--- config.mk ---
export PLATFORM = asap7
export DESIGN_NAME = if_stage
export DESIGN_NICKNAME = d
export VERILOG_FILES = /design/src/rtl/if_stage_pkg.sv /design/src/rtl/if_stage_pc_reg.sv /design/src/rtl/if_stage.sv
export SDC_FILE = /design/constraint.sdc
export NUM_CORES = 1
export LEC_CHECK = 0
export ABC_AREA = 1
export BUFFER_PORTS_ARGS = -buffer_cell BUFx2_ASAP7_75t_R
export CORE_AREA = 2.5 2.5 12.6 12.8
export CORNER = BC
export CTS_CLUSTER_DIAMETER = 8
export CTS_CLUSTER_SIZE = 28
export DETAILED_ROUTE_END_ITERATION = 8
export DIE_AREA = 0 0 15.1 15.3
export PLACE_DENSITY = 0.86
export SYNTH_ARGS = -nofsm -noshare
export SYNTH_HDL_FRONTEND = slang
export SYNTH_SLANG_ARGS = --single-unit
--- constraint.sdc ---
# times in ps, capacitances in fF
create_clock -name clk -period 290 [get_ports clk]
set_input_delay 29 -clock clk [delete_from_list [all_inputs] [get_ports clk]]
set_output_delay 29 -clock clk [all_outputs]
set_load 0.5 [all_outputs]
--- src/rtl/if_stage_pkg.sv ---
// Shared definitions for the RiSC-16 instruction-fetch stage: word width,
// opcodes, the default reset PC, fetch FSM encodings and the HALT decode.
package if_stage_pkg;

    localparam int WORD_LEN = 16;

    localparam logic [2:0] OP_ADD  = 3'b000;
    localparam logic [2:0] OP_ADDI = 3'b001;
    localparam logic [2:0] OP_NAND = 3'b010;
    localparam logic [2:0] OP_LUI  = 3'b011;
    localparam logic [2:0] OP_SW   = 3'b100;
    localparam logic [2:0] OP_LW   = 3'b101;
    localparam logic [2:0] OP_BEQ  = 3'b110;
    localparam logic [2:0] OP_JALR = 3'b111;

    localparam logic [WORD_LEN-1:0] DEFAULT_RESET_PC = 16'h0000;

    typedef enum logic [1:0] {
        IF_FETCH  = 2'd0,
        IF_HOLD   = 2'd1,
        IF_FLUSH  = 2'd2,
        IF_HALTED = 2'd3
    } if_state_t;

    // HALT is encoded as a JALR whose low seven bits are non-zero.
    function automatic logic is_halt(input logic [WORD_LEN-1:0] word);
        return (word[15:13] == OP_JALR) && (word[6:0] != 7'd0);
    endfunction

endpackage

--- src/rtl/if_stage_pc_reg.sv ---
// Program counter register: loads an explicit target or increments
// (wrapping modulo 2^WORD_LEN) when enabled.
module pc_reg #(
    parameter int                WORD_LEN = 16,
    parameter logic [WORD_LEN-1:0] RESET_PC = '0
) (
    input  logic                clk,
    input  logic                rst_n,
    input  logic                load_en,
    input  logic                sel_load,
    input  logic [WORD_LEN-1:0] load_val,
    output logic [WORD_LEN-1:0] pc
);

    // Update PC on enable: explicit target when sel_load, else pc+1.
    always_ff @(posedge clk or negedge rst_n) begin
        if (!rst_n) begin
            pc <= RESET_PC;
        end else if (load_en) begin
            pc <= sel_load ? load_val : pc + WORD_LEN'(1);
        end
    end

endmodule

--- src/rtl/if_stage.sv ---
// Instruction-fetch stage of the non-pipelined RiSC-16 core.
// Handshakes: imem side is req/ack -- imem_req stays high with imem_addr
// frozen until the cycle imem_ack is high, and imem_rdata is taken only in
// that cycle. Decode side is valid/ready -- instr_valid stays high with
// instr/pc_out/pc_plus1 frozen until the cycle instr_ready is high, which
// is the cycle of transfer.
module if_stage
    import if_stage_pkg::*;
#(
    parameter int                  WORD_LEN = if_stage_pkg::WORD_LEN,
    parameter logic [WORD_LEN-1:0] RESET_PC = if_stage_pkg::DEFAULT_RESET_PC
) (
    input  logic                clk,
    input  logic                rst_n,
    output logic                imem_req,
    output logic [WORD_LEN-1:0] imem_addr,
    input  logic                imem_ack,
    input  logic [WORD_LEN-1:0] imem_rdata,
    output logic [WORD_LEN-1:0] instr,
    output logic                instr_valid,
    input  logic                instr_ready,
    output logic [WORD_LEN-1:0] pc_out,
    output logic [WORD_LEN-1:0] pc_plus1,
    input  logic                redirect,
    input  logic [WORD_LEN-1:0] redirect_pc,
    output logic                halted,
    output logic [1:0]          dbg_state
);

    if_state_t           state;
    logic [WORD_LEN-1:0] pc;
    logic [WORD_LEN-1:0] redirect_target;
    logic                pc_load;
    logic                pc_sel_load;
    logic [WORD_LEN-1:0] pc_din;
    logic                ack;

    // The request register comes out of reset low, so the first cycle after
    // release is idle; an ack is only meaningful while a request is up.
    assign ack = imem_ack & imem_req;

    pc_reg #(
        .WORD_LEN (WORD_LEN),
        .RESET_PC (RESET_PC)
    ) u_pc_reg (
        .clk      (clk),
        .rst_n    (rst_n),
        .load_en  (pc_load),
        .sel_load (pc_sel_load),
        .load_val (pc_din),
        .pc       (pc)
    );

    assign imem_addr = pc;
    assign pc_out    = pc;
    assign pc_plus1  = pc + WORD_LEN'(1);
    assign dbg_state = state;

    // PC update selection: redirect targets, flush completion, or increment on accept.
    always_comb begin
        pc_load     = 1'b0;
        pc_sel_load = 1'b1;
        pc_din      = redirect_pc;
        case (state)
            IF_FETCH: begin
                // With a live request the address may only move on ack;
                // before the first request there is no transaction to protect.
                if (redirect && (ack || !imem_req)) begin
                    pc_load = 1'b1;
                end
            end
            IF_FLUSH: begin
                if (ack) begin
                    pc_load = 1'b1;
                    pc_din  = redirect ? redirect_pc : redirect_target;
                end
            end
            IF_HOLD: begin
                if (redirect) begin
                    pc_load = 1'b1;
                end else if (instr_ready && !is_halt(instr)) begin
                    pc_load     = 1'b1;
                    pc_sel_load = 1'b0;
                end
            end
            default: ;
        endcase
    end

    // Fetch FSM with instruction register, flush target and registered outputs.
    always_ff @(posedge clk or negedge rst_n) begin
        if (!rst_n) begin
            state           <= IF_FETCH;
            instr           <= '0;
            redirect_target <= '0;
            imem_req        <= 1'b0;
            instr_valid     <= 1'b0;
            halted          <= 1'b0;
        end else begin
            case (state)
                IF_FETCH: begin
                    imem_req <= 1'b1;
                    if (ack && !redirect) begin
                        instr       <= imem_rdata;
                        state       <= IF_HOLD;
                        imem_req    <= 1'b0;
                        instr_valid <= 1'b1;
                    end else if (!ack && redirect && imem_req) begin
                        redirect_target <= redirect_pc;
                        state           <= IF_FLUSH;
                    end
                end
                IF_FLUSH: begin
                    if (redirect) begin
                        redirect_target <= redirect_pc;
                    end
                    if (ack) begin
                        state <= IF_FETCH;
                    end
                end
                IF_HOLD: begin
                    if (redirect || (instr_ready && !is_halt(instr))) begin
                        state       <= IF_FETCH;
                        imem_req    <= 1'b1;
                        instr_valid <= 1'b0;
                    end else if (instr_ready) begin
                        state       <= IF_HALTED;
                        instr_valid <= 1'b0;
                        halted      <= 1'b1;
                    end
                end
                IF_HALTED: begin
                    imem_req    <= 1'b0;
                    instr_valid <= 1'b0;
                    halted      <= 1'b1;
                end
                default: begin
                    state <= IF_FETCH;
                end
            endcase
        end
    end

endmodule

==> impl_results.md, run 1 <==
- Core area: ~100 sq um
- Ys async rst share: 100%
- Cell Chain, Critical Path: NOR2x2 > NAND2x2 > NOR3x2 > NAND2x1 > NAND2x1 > AND2x2 > BUFx2
- Part of the cycle the worst path needs: 92.0%
- # diodes: 0
- Cells after synthesis: around 480
- Post-CTS setup buffer count: 0
- Cell variety after synth: 30
- Final Net Count: approximately 660
- Grt total ovfl: 0
- Clock Path Buffers: 2
- Via density: about 6.4
- Worst VDD drop: approximately 8.6 mV
- Wire length on M3: about 640 um
- CP Data Arrival Time: approximately 240 ps
- Dominant synthesized flop cell: DFFASRHQNx1
- Cell family with most CP delay: simple AND/OR/NAND/NOR gates
- Number of synthesized register bits: 53
- Skew final: ~5.1 ps
- Die area: 231 sq um
- Worst-skew pair later-pin latency: around 44 ps
- Leakage: about 35 nW
- Antenna Nets Post-Route: 0
- Mean Syn Cell Area: 0.125 sq um
- CP startpoint kind: flip-flop
- Largest net degree at the start of global routing: between 50 and 60
- DRT iter0 DRCs: 71
- Worst-path clk slew: between 30 and 40 ps
- Ratio of cells with drive above 1 in the final layout: about a third
- # rows: 37
- YS warnings: 1
- Final Hold Vio Count: 0
- Synth Cell Area: approximately 60 sq um
- Fmax: between 3000 and 4000 MHz
- Layout Area Growth over Synthesis: 18.8%
- Drt wl/cell: approximately 1.9 um
- Final worst path period need: approximately 270 ps
- Reg2Reg Setup Slack: 47 ps
- Post-DP Area: ~69 sq um
- I/O pin count: around 110
- Port-buffer cells: 105
- M4 wire len: around 140 um
- Crit. End Element: output pin
- Final Cell Area: roughly 71 sq um
- CTS H-tree lvls: 2
- Synth area leader: DFFASRHQNx1
- DRT Pass-1 Iters: 2
- GPL Wtd Cong: between 0.5 and 0.6
- Worst path buffer plus inverter count: 1
- Fin. max-slew vios: 0
- CTS tree: built
- Global-route wire length before repair: between 2000 and 2500 um
- Vias in the first global route: 4091
- Hold WS: 3.68 ps
- Worst slew margin: 46.2%
- Largest cells by area after synthesis: DFFASRHQNx1, NAND2x1, NOR2x1
- CP Data Required Time: around 260 ps
- Post-Route WL: 1330 um
- RSZ-0062 raised after global routing: false
- Pwr per Cell Area: approximately 29000 nW/um^2
- DR DRC count: 0
- Cell mode on critical path: NAND2x1
- Inserted Clock Buffers: 5
- Area share of the largest cell type after synthesis: approximately a third
- Chip width: 15.1 um
- Setup Viol. Count Final: 0
- Total GRT Usage: 6.86%
- CP max FO: 6
- CTS root buf: BUFx2
- WS Path Type: flip-flop to output pin
- Setup Total Neg Slack: 0 ps
- Clk sink count: 53
- Crit path max-delay cell type: DFFASRHQNx1
- Sequential area share after synthesis: 33.7%
- Top cells by count, synth: NAND2x1, DFFASRHQNx1, NOR2x1
- Max Cap Viol: 0
- Status: completed
- Hold Path Class: input port to flip-flop
- Post-DP HPWL: approximately 1100 um
- Chip Height: ~15 um
- M2 WL: roughly 440 um
- CP max stage delay: around 63 ps
- Least-Margin Pin Slew: between 150 and 200 ps
- Most frequent cell after synthesis: NAND2x1
- Via count: 4478
- Initial core utilization: between 50 and 60%
[stage by stage]
stage | total power, mW | setup WS, ps | instances | utilization [%]
2_1_floorplan | 1.66 | 98.3 | 528 | -
4_1_cts | 2.06 | 21.6 | 685 | 69.7
5_1_grt | 2.14 | 10.7 | 696 | 70.5
6_report | 2.05 | 23.2 | 696 | 70.5
3_5_place_dp | 1.91 | 55.0 | 677 | 68.9
3_3_place_gp | 1.89 | 61.0 | 677 | 68.9
[path summary, 6_finish.rpt]
kind | start | endpoint | cells after the start
max | u_pc_reg.pc[0]$_DFFE_PN0P_ | pc_plus1[9] | 7
min | imem_rdata[7] | instr[7]$_DFFE_PN0P_ | 3
max reg2reg | dbg_state[0]$_DFFE_PN0P_ | u_pc_reg.pc[3]$_DFFE_PN0P_ | 8
min reg2reg | halted$_DFFE_PN0P_ | halted$_DFFE_PN0P_ | 2
max in group asynchronous | rst_n | instr[12]$_DFFE_PN0P_ | 1
min in group asynchronous | rst_n | u_pc_reg.pc[3]$_DFFE_PN0P_ | 1
[final cells by class]
class / instances / area [sq um]
inverter: 56 / 2.70
clock buffer: 7 / 0.773
tap: 74 / 2.16
timing repair buffer: 123 / 9.07
sequential: 53 / 20.1
multi-input combinational: 329 / 33.6
tie: 53 / 2.32
clock inverter: 1 / 0.102
fill: 515 / 29.6
[worst reg2reg max path: stages, from the launching register on]
cell and delay (ps):
DFFASRHQNx1 75, INVx8 16, NOR2x2 28, NAND2x2 45
NAND2x1 16, OA21x2 16, NAND2x1 12, OAI21x1 12
OAI21x1 10
[repair_timing]
action,in CTS,in global routing
hold buffers,0,11
endpoints found under the hold margin,0,11
gates resized for setup,0,0
[per-layer routing]
metal | GRT usage, % | part of all wire (%) | up-vias
M5 | 3.24 | 8.4 | 0
M7 | 0 | 0 | -
M6 | 0 | 0 | 0
M3 | 13.5 | 48 | 272
M1 | - | - | 1748
M4 | 2.65 | 11 | 77
M2 | 14.1 | 33 | 2381
[layout by cell type (no fill, tap or decap), types with 2 or more instances in the layout]
cell,instances
AND2x2,8
AND3x1,25
AO21x1,40
AO221x1,2
AOI21x1,28
BUFx2,121
BUFx3,7
DFFASRHQNx1,53
INVx1,46
INVx2,8
NAND2x1,72
NAND2x2,5
NAND3x1,10
NOR2x1,53
NOR2x2,5
OA21x2,32
OAI21x1,31
OR2x2,4
TIEHIx1,53
XOR2x2,8
[power breakdown]
group	internal (mW)	total (mW)	switching, mW
clock network	0.0661	0.155	0.0892
registers	0.483	0.610	0.128
logic	0.583	1.28	0.701
[kinds of logic (layout without fill, tap and decap cells)]
| kind of cell | Yosys count | in the layout | synth area share [%] |
|---|---|---|---|
| simple gates | 186 | 186 | 30.3 |
| compound gates | 135 | 135 | 23.9 |
| buf+inv | 93 | 187 | 9.84 |
| flops | 53 | 53 | 33.7 |
| xor+xnor | 8 | 8 | 2.15 |
| other cells | 1 | 53 | 0.0734 |
Power figures use the tool's default switching activity.
==> run 2: changes to the inputs <==
--- a/config.mk
+++ b/config.mk
@@ -7,12 +7,14 @@
 export LEC_CHECK = 0
 export ABC_AREA = 1
 export BUFFER_PORTS_ARGS = -buffer_cell BUFx2_ASAP7_75t_R
-export CORE_AREA = 2.5 2.5 12.6 12.8
+export CELL_PAD_IN_SITES_DETAIL_PLACEMENT = 1
+export CELL_PAD_IN_SITES_GLOBAL_PLACEMENT = 2
+export CORE_AREA = 2.5 2.5 15.2 15.4
 export CORNER = BC
 export CTS_CLUSTER_DIAMETER = 8
 export CTS_CLUSTER_SIZE = 28
 export DETAILED_ROUTE_END_ITERATION = 8
-export DIE_AREA = 0 0 15.1 15.3
+export DIE_AREA = 0 0 17.7 17.9
 export PLACE_DENSITY = 0.86
 export SYNTH_ARGS = -nofsm -noshare
 export SYNTH_HDL_FRONTEND = slang
==> impl_results.md, run 2 (synthesis results as in run 1) <==
- Status: completed (unchanged)
- Routing usage on M2: 11.5% (was 14.1%)
- CTS root buf: BUFx4 (was BUFx2)
- Clk sink count: 53 (unchanged)
- CP max FO: 6 (unchanged)
- Post-Route WL: 1500 um (was 1330 um)
- GR Util M3: 10.6% (was 13.5%)
- Via count: 4426 (was 4478)
- # diodes: 0 (unchanged)
- Final Hold Vio Count: 0 (unchanged)
- Chip width: 17.7 um (was 15.1 um)
- DRT iter0 DRCs: 70 (was 71)
- Clock Power Share: 7.3% (was 7.6%)
- M2 WL: 550 um (was 438 um)
- M4 wire len: 202 um (was 143 um)
- Setup Viol. Count Final: 0 (unchanged)
- Worst-path clk slew: 24 ps (was 34 ps)
- Post-DP HPWL: 1200 um (was 1080 um)
- Skew final: 3.83 ps (was 5.10 ps)
- Setup Total Neg Slack: 0 ps (unchanged)
- Max Cap Viol: 0 (unchanged)
- Grt total ovfl: 0 (unchanged)
- Fin util: 44.4% (was 70.5%)
- Port-buffer cells: 105 (unchanged)
- Post-route setup slack: 21.0 ps (was 23.2 ps)
- RSZ-0062 raised after global routing: false (unchanged)
- Fin. max-slew vios: 0 (unchanged)
- CTS H-tree lvls: 2 (unchanged)
- # rows: 47 (was 37)
- CP Data Required Time: 261 ps (about the same)
- Die area: 317 sq um (was 231 sq um)
- CP max stage delay: 62 ps (was 63 ps)
- Core area: 160 sq um (was 100 sq um)
- Total GRT Usage: 5.69% (was 6.86%)
- Wire length on M3: 669 um (was 636 um)
- Comb pwr share: 63.0% (was 62.6%)
- Layout fillers: 1136 (was 515)
- M4 Use GR: 3.94% (was 2.65%)
- Most common cell after layout, fill and taps aside: BUFx2 (unchanged)
- Flop pwr share: 29.7% (was 29.8%)
- Cell mode on critical path: NAND2x1 (unchanged)
- Clock Path Buffers: 2 (unchanged)
- Post-DP Area: 69.8 sq um (was 69.1 sq um)
- P_int: 1.12 mW (was 1.13 mW)
- Post-CTS setup buffer count: 0 (unchanged)
- Hold Path Class: input port to flip-flop (unchanged)
- Setup slack at placement: 51.4 ps (was 55.0 ps)
- Leakage: 35.3 nW (about the same)
- Pwr per Cell Area: 28800 nW/um^2 (was 28900 nW/um^2)
- Fin cells: 715 (was 696)
- Part of the cycle the worst path needs: 92.8% (was 92.0%)
- Worst slew margin: 41.3% (was 46.2%)
- Reg2Reg Setup Slack: 49 ps (was 47 ps)
- Most used routing layer: M2 (unchanged)
- Cell Chain, Critical Path: NOR2x2 > NAND2x2 > NOR3x2 > NAND2x1 > NAND2x1 > AND2x2 > BUFx2 (unchanged)
- Worst VDD drop: 5.50 mV (was 8.63 mV)
- WS Path Type: flip-flop to output pin (unchanged)
- Layout Area Growth over Synthesis: 19.6% (was 18.8%)
- Fmax: 3720 MHz (was 3750 MHz)
- Worst-skew pair later-pin latency: 47 ps (was 44 ps)
- Most frequent cells in the layout: BUFx2, NAND2x1, NOR2x1, DFFASRHQNx1, TIEHIx1 (unchanged)
- Chip Height: 17.9 um (was 15.3 um)
- Power consumption: 2.05 mW (about the same)
- Initial core utilization: 37.2% (was 59.4%)
- Final Net Count: 657 (was 658)
- Final Cell Area: 71.3 sq um (was 70.8 sq um)
- Largest net degree at the start of global routing: 54 (unchanged)
- GPL Wtd Cong: 0.530 (was 0.562)
- DRT Pass-1 Iters: 3 (was 2)
- DP Cell Count: 697 (was 677)
- Footprint of the multi-input gates: 33.6 sq um (unchanged)
- I/O pin count: 106 (unchanged)
- DR DRC count: 0 (unchanged)
- Via density: 6.19 (was 6.43)
- Switching power: 0.936 mW (was 0.917 mW)
- Crit. End Element: output pin (unchanged)
- Inserted Clock Buffers: 5 (unchanged)
- CP startpoint kind: flip-flop (unchanged)
- Drt wl/cell: 2.09 um (was 1.91 um)
- Post-cts resize count: 0 (unchanged)
- CTS tree: built (unchanged)
- Worst path buffer plus inverter count: 1 (unchanged)
- Ratio of cells with drive above 1 in the final layout: 33.0% (was 33.1%)
- Hold WS: 2.22 ps (was 3.68 ps)
- Least-Margin Pin Slew: 188 ps (was 172 ps)
- Vias in the first global route: 4368 (was 4091)
- Switching part of the total: 45.6% (was 44.8%)
- Final worst path period need: 269 ps (was 267 ps)
- Antenna Nets Post-Route: 0 (unchanged)
- CP Data Arrival Time: 240 ps (was 238 ps)
- Global-route wire length before repair: 2340 um (was 2070 um)
- Crit path max-delay cell type: DFFASRHQNx1 (unchanged)
- Register area: 20.1 sq um (unchanged)
- Cell family with most CP delay: simple AND/OR/NAND/NOR gates (unchanged)
[run 2: area by class of cell]
cell class              count  share of cell area, %
well taps                  94                   3.85
inverters                  56                   3.79
clock buffers               5                  0.716
tie cells                  53                   3.25
repair buffers            122                   12.7
flip-flops and latches     53                   28.2
clock inverters             3                  0.368
multi-input cells         329                   47.1
[run 2: worst min-delay path: stages]
cell    delay (ps)
BUFx2           11
AND3x1          11
AO21x1          13
[run 2: power groups by stage]
stage / clock (mW) / combinational [mW] / sequential (mW)
finish: 0.150 / 1.29 / 0.609
global route: 0.161 / 1.38 / 0.620
CTS: 0.154 / 1.32 / 0.611
detailed placement: 0 / 1.31 / 0.619
global placement: 0 / 1.29 / 0.616
floorplan: 0 / 1.06 / 0.599
[run 2: final timing paths]
check,endpoint,cells past startpoint,from
setup reg to reg,u_pc_reg.pc[7]$_DFFE_PN0P_,8,dbg_state[0]$_DFFE_PN0P_
setup / recovery,pc_plus1[9],7,u_pc_reg.pc[0]$_DFFE_PN0P_
hold reg to reg,halted$_DFFE_PN0P_,2,halted$_DFFE_PN0P_
hold / removal,instr[10]$_DFFE_PN0P_,3,imem_rdata[10]
min in group asynchronous,u_pc_reg.pc[5]$_DFFE_PN0P_,1,rst_n
max in group asynchronous,instr[2]$_DFFE_PN0P_,1,rst_n
[run 2: what timing repair did]
item                                    CTS  global route
endpoints found under the setup margin    0             0
endpoints found under the hold margin     5             5
hold buffers                              5             5
[run 2: metal layers]
layer,share of wire (%),vias up
M1,-,1746
M3,45,192
M4,14,49
M6,0,0
M7,0,-
M5,4.9,0
M2,37,2439
==> run 3: changes to the inputs <==
--- a/config.mk
+++ b/config.mk
@@ -7,15 +7,18 @@
 export LEC_CHECK = 0
 export ABC_AREA = 1
 export BUFFER_PORTS_ARGS = -buffer_cell BUFx2_ASAP7_75t_R
-export CELL_PAD_IN_SITES_DETAIL_PLACEMENT = 1
+export CELL_PAD_IN_SITES_DETAIL_PLACEMENT = 0
 export CELL_PAD_IN_SITES_GLOBAL_PLACEMENT = 2
-export CORE_AREA = 2.5 2.5 15.2 15.4
+export CORE_AREA = 2.5 2.5 15.4 15.6
 export CORNER = BC
 export CTS_CLUSTER_DIAMETER = 8
 export CTS_CLUSTER_SIZE = 28
 export DETAILED_ROUTE_END_ITERATION = 8
-export DIE_AREA = 0 0 17.7 17.9
+export DIE_AREA = 0 0 17.9 18.1
 export PLACE_DENSITY = 0.86
+export RECOVER_POWER = 100
 export SYNTH_ARGS = -nofsm -noshare
 export SYNTH_HDL_FRONTEND = slang
+export SYNTH_HIERARCHICAL = 1
+export SYNTH_MINIMUM_KEEP_SIZE = 0
 export SYNTH_SLANG_ARGS = --single-unit
==> impl_results.md, run 3 <==
- Power consumption: 2.22 mW (was 2.05 mW)
- Clock Path Buffers: 2 (unchanged)
- CTS H-tree lvls: 2 (unchanged)
- Final Net Count: 701 (was 657)
- Post-Route WL: 1480 um (was 1500 um)
- Synth Cell Area: 62.2 sq um (was 59.6 sq um)
- Comb pwr share: 64.7% (was 63.0%)
- Dominant synthesized flop cell: DFFASRHQNx1 (unchanged)
- Cell mode on critical path: AND2x2 (was NAND2x1)
- Mean Syn Cell Area: 0.125 sq um (about the same)
- Largest cells by area after synthesis: DFFASRHQNx1, OAI21x1, NAND2x1 (was DFFASRHQNx1, NAND2x1, NOR2x1)
- Most frequent cells in the layout: BUFx2, INVx1, DFFASRHQNx1, TIEHIx1, NAND2x1 (was BUFx2, NAND2x1, NOR2x1, DFFASRHQNx1, TIEHIx1)
- RSZ-0062 raised after global routing: false (unchanged)
- Inserted Clock Buffers: 5 (unchanged)
- Most common cell after layout, fill and taps aside: BUFx2 (unchanged)
- Part of the cycle the worst path needs: 94.7% (was 92.8%)
- Sequential area share after synthesis: 32.3% (was 33.7%)
- Worst VDD drop: 6.89 mV (was 5.50 mV)
- I/O pin count: 106 (unchanged)
- Vias in the first global route: 4622 (was 4368)
- Antenna Nets Post-Route: 0 (unchanged)
- Global-route wire length before repair: 2350 um (was 2340 um)
- Critical Path Start: dbg_state[0]$_DFFE_PN0P_ (was u_pc_reg.pc[0]$_DFFE_PN0P_)
- Max Cap Viol: 0 (unchanged)
- Chip Height: 18.1 um (was 17.9 um)
- Fin cells: 759 (was 715)
- Core area: 163 sq um (was 160 sq um)
- Worst Reg-to-Reg Cells: 7 (was 8)
- Worst-path clk slew: 22 ps (was 24 ps)
- Worst path buffer plus inverter count: 3 (was 1)
- Worst Setup EP: imem_req$_DFFE_PN0P_ (was pc_plus1[9])
- Final worst path period need: 275 ps (was 269 ps)
- Crit path max-delay cell type: INVx1 (was DFFASRHQNx1)
- Chip width: 17.9 um (was 17.7 um)
- Reg2Reg Setup Slack: 15 ps (was 49 ps)
- Fin. max-slew vios: 0 (unchanged)
- WS Path Type: flip-flop to flip-flop (was flip-flop to output pin)
- Post-DP Area: 72.0 sq um (was 69.8 sq um)
- Fmax: 3640 MHz (was 3720 MHz)
- Initial core utilization: 38.2% (was 37.2%)
- Final Hold Vio Count: 0 (unchanged)
- Setup slack at placement: 52.7 ps (was 51.4 ps)
- DP Cell Count: 717 (was 697)
- Cell Chain, Critical Path: INVx4 > NOR2x1 > BUFx3 > INVx1 > AND2x2 > AND2x2 > AOI21x1 (was NOR2x2 > NAND2x2 > NOR3x2 > NAND2x1 > NAND2x1 > AND2x2 > BUFx2)
- Cells after synthesis: 498 (was 476)
- Grt total ovfl: 0 (unchanged)
- Crit. End Element: flip-flop (was output pin)
- Clk sink count: 53 (unchanged)
- Post-DP HPWL: 1160 um (was 1200 um)
- Total GRT Usage: 5.50% (was 5.69%)
- CP Data Arrival Time: 308 ps (was 240 ps)
- Worst reg2reg endpoint: imem_req$_DFFE_PN0P_ (was u_pc_reg.pc[7]$_DFFE_PN0P_)
- Top cells by count, synth: INVx1, DFFASRHQNx1, NAND2x1 (was NAND2x1, DFFASRHQNx1, NOR2x1)
- Pwr per Cell Area: 29600 nW/um^2 (was 28800 nW/um^2)
- Cell variety after synth: 36 (was 30)
- Fin util: 46.1% (was 44.4%)
- Synth area leader: DFFASRHQNx1 (unchanged)
- # diodes: 0 (unchanged)
- Ratio of cells with drive above 1 in the final layout: 36.4% (was 33.0%)
- YS warnings: 33 (was 1)
- DRT Pass-1 Iters: 4 (was 3)
- CP max FO: 19 (was 6)
- Cell family with most CP delay: buffers and inverters (was simple AND/OR/NAND/NOR gates)
- Skew final: 2.90 ps (was 3.83 ps)
- Crit path depth: 7 (unchanged)
- GPL Wtd Cong: 0.549 (was 0.530)
- P_int: 1.23 mW (was 1.12 mW)
- Largest net degree at the start of global routing: 54 (unchanged)
- Hold WS: 6.51 ps (was 2.22 ps)
- Post-cts resize count: 0 (unchanged)
- CTS root buf: BUFx4 (unchanged)
- Port-buffer cells: 105 (unchanged)
- CTS tree: built (unchanged)
- Leakage: 37.4 nW (was 35.3 nW)
- Flop pwr share: 27.1% (was 29.7%)
- # rows: 47 (unchanged)
- Via count: 4712 (was 4426)
- Drt wl/cell: 1.95 um (was 2.09 um)
- Clock Power Share: 8.2% (was 7.3%)
- Area share of the largest cell type after synthesis: 32.3% (was 33.7%)
- Switching power: 0.998 mW (was 0.936 mW)
- Worst-skew pair later-pin latency: 45 ps (was 47 ps)
- DR DRC count: 0 (unchanged)
- Reg2reg start: dbg_state[0]$_DFFE_PN0P_ (unchanged)
- Switching part of the total: 44.9% (was 45.6%)
- Die area: 324 sq um (was 317 sq um)
- CP Data Required Time: 323 ps (was 261 ps)
- Via density: 6.21 (was 6.19)
- Setup Viol. Count Final: 0 (unchanged)
- Least-Margin Pin Slew: 206 ps (was 188 ps)
- CP max stage delay: 72 ps (was 62 ps)
- Hold Path Class: input port to flip-flop (unchanged)
- Post-route setup slack: 15.5 ps (was 21.0 ps)
- DRT iter0 DRCs: 125 (was 70)
- CP startpoint kind: flip-flop (unchanged)
- Status: completed (unchanged)
- Layout Area Growth over Synthesis: 20.9% (was 19.6%)
- Worst slew margin: 35.7% (was 41.3%)
- Setup Total Neg Slack: 0 ps (unchanged)
- Number of synthesized register bits: 53 (unchanged)
- Most frequent cell after synthesis: INVx1 (was NAND2x1)
- Final Cell Area: 75.2 sq um (was 71.3 sq um)
- Ys async rst share: 100% (unchanged)
==> run 3: cell types whose count changed in the layout (fill, tap and decap cells not counted), sizes merged, moves of 8 or more <==
cell   delta
AND2      +8
AND3     -19
AO21     -12
AO32     +16
AOI21    -13
AOI22    +18
BUF      +29
INV      +21
NAND2    -21
OAI21    +15
OR2      +13
==> run 3: logic make-up (layout without fill, tap and decap cells) <==
| logic type | after synthesis | in the layout | share of synthesized area, % |
|---|---|---|---|
| AND/OR/NAND/NOR | 162 | 162 | 25.6 |
| XOR/XNOR | 8 | 8 | 2.06 |
| AO/OA/AOI/OAI | 153 | 153 | 27.9 |
| buffers and inverters | 120 | 236 | 12.0 |
| flip-flops | 53 | 53 | 32.3 |
| other | 2 | 53 | 0.141 |
==> run 3: cell type report <==
class	count	area, sq um
tie cells	53	2.32
well taps	94	2.74
fillers	887	87.8
repair buffers	148	10.9
inverters	80	3.67
flip-flops and latches	53	20.1
multi-input cells	323	34.5
clock buffers	8	1.05
==> run 3: timing repair <==
item                                   4_1_cts  5_1_grt
endpoints found under the hold margin       32        0
setup buffers                                0        2
setup endpoints to repair                    0        6
hold buffers                                32        0
==> run 3: worst min path at each step <==
stage	depth (start not counted)	to	from	slack (ps)
3_5_place_dp	1	halted$_DFFE_PN0P_	halted$_DFFE_PN0P_	37
3_3_place_gp	1	halted$_DFFE_PN0P_	halted$_DFFE_PN0P_	37
2_1_floorplan	0	dbg_state[0]$_DFFE_PN0P_	rst_n	12
4_1_cts	3	instr[15]$_DFFE_PN0P_	imem_rdata[15]	5
6_report	3	instr[15]$_DFFE_PN0P_	imem_rdata[15]	7
5_1_grt	3	instr[12]$_DFFE_PN0P_	imem_rdata[12]	4
==> run 3: worst register-to-register path, stage by stage (launching register included) <==
cell,delay [ps]
DFFASRHQNx1,66
INVx4,11
NOR2x1,12
BUFx3,27
INVx1,73
AND2x2,48
AND2x2,17
AOI21x1,9
==> run 3: power groups by stage <==
stage                     sequential [mW]  combinational [mW]  clock [mW]
after CTS                           0.609                1.45       0.188
after global placement              0.615                1.43           0
after global routing                0.614                1.53       0.194
after floorplan                     0.593                1.19           0
after detailed placement            0.618                1.44           0
final                               0.603                1.44       0.183
==> run 3: per-layer routing <==
metal  up-vias  global-route usage [%]  routed length (um)
M1        1874                       -                   -
M2        2548                    12.0                 583
M3         259                    10.1                 641
M4          31                    3.83                 217
M5           0                    1.13                  34
M6           0                       0                   0
M7           -                       0                   0
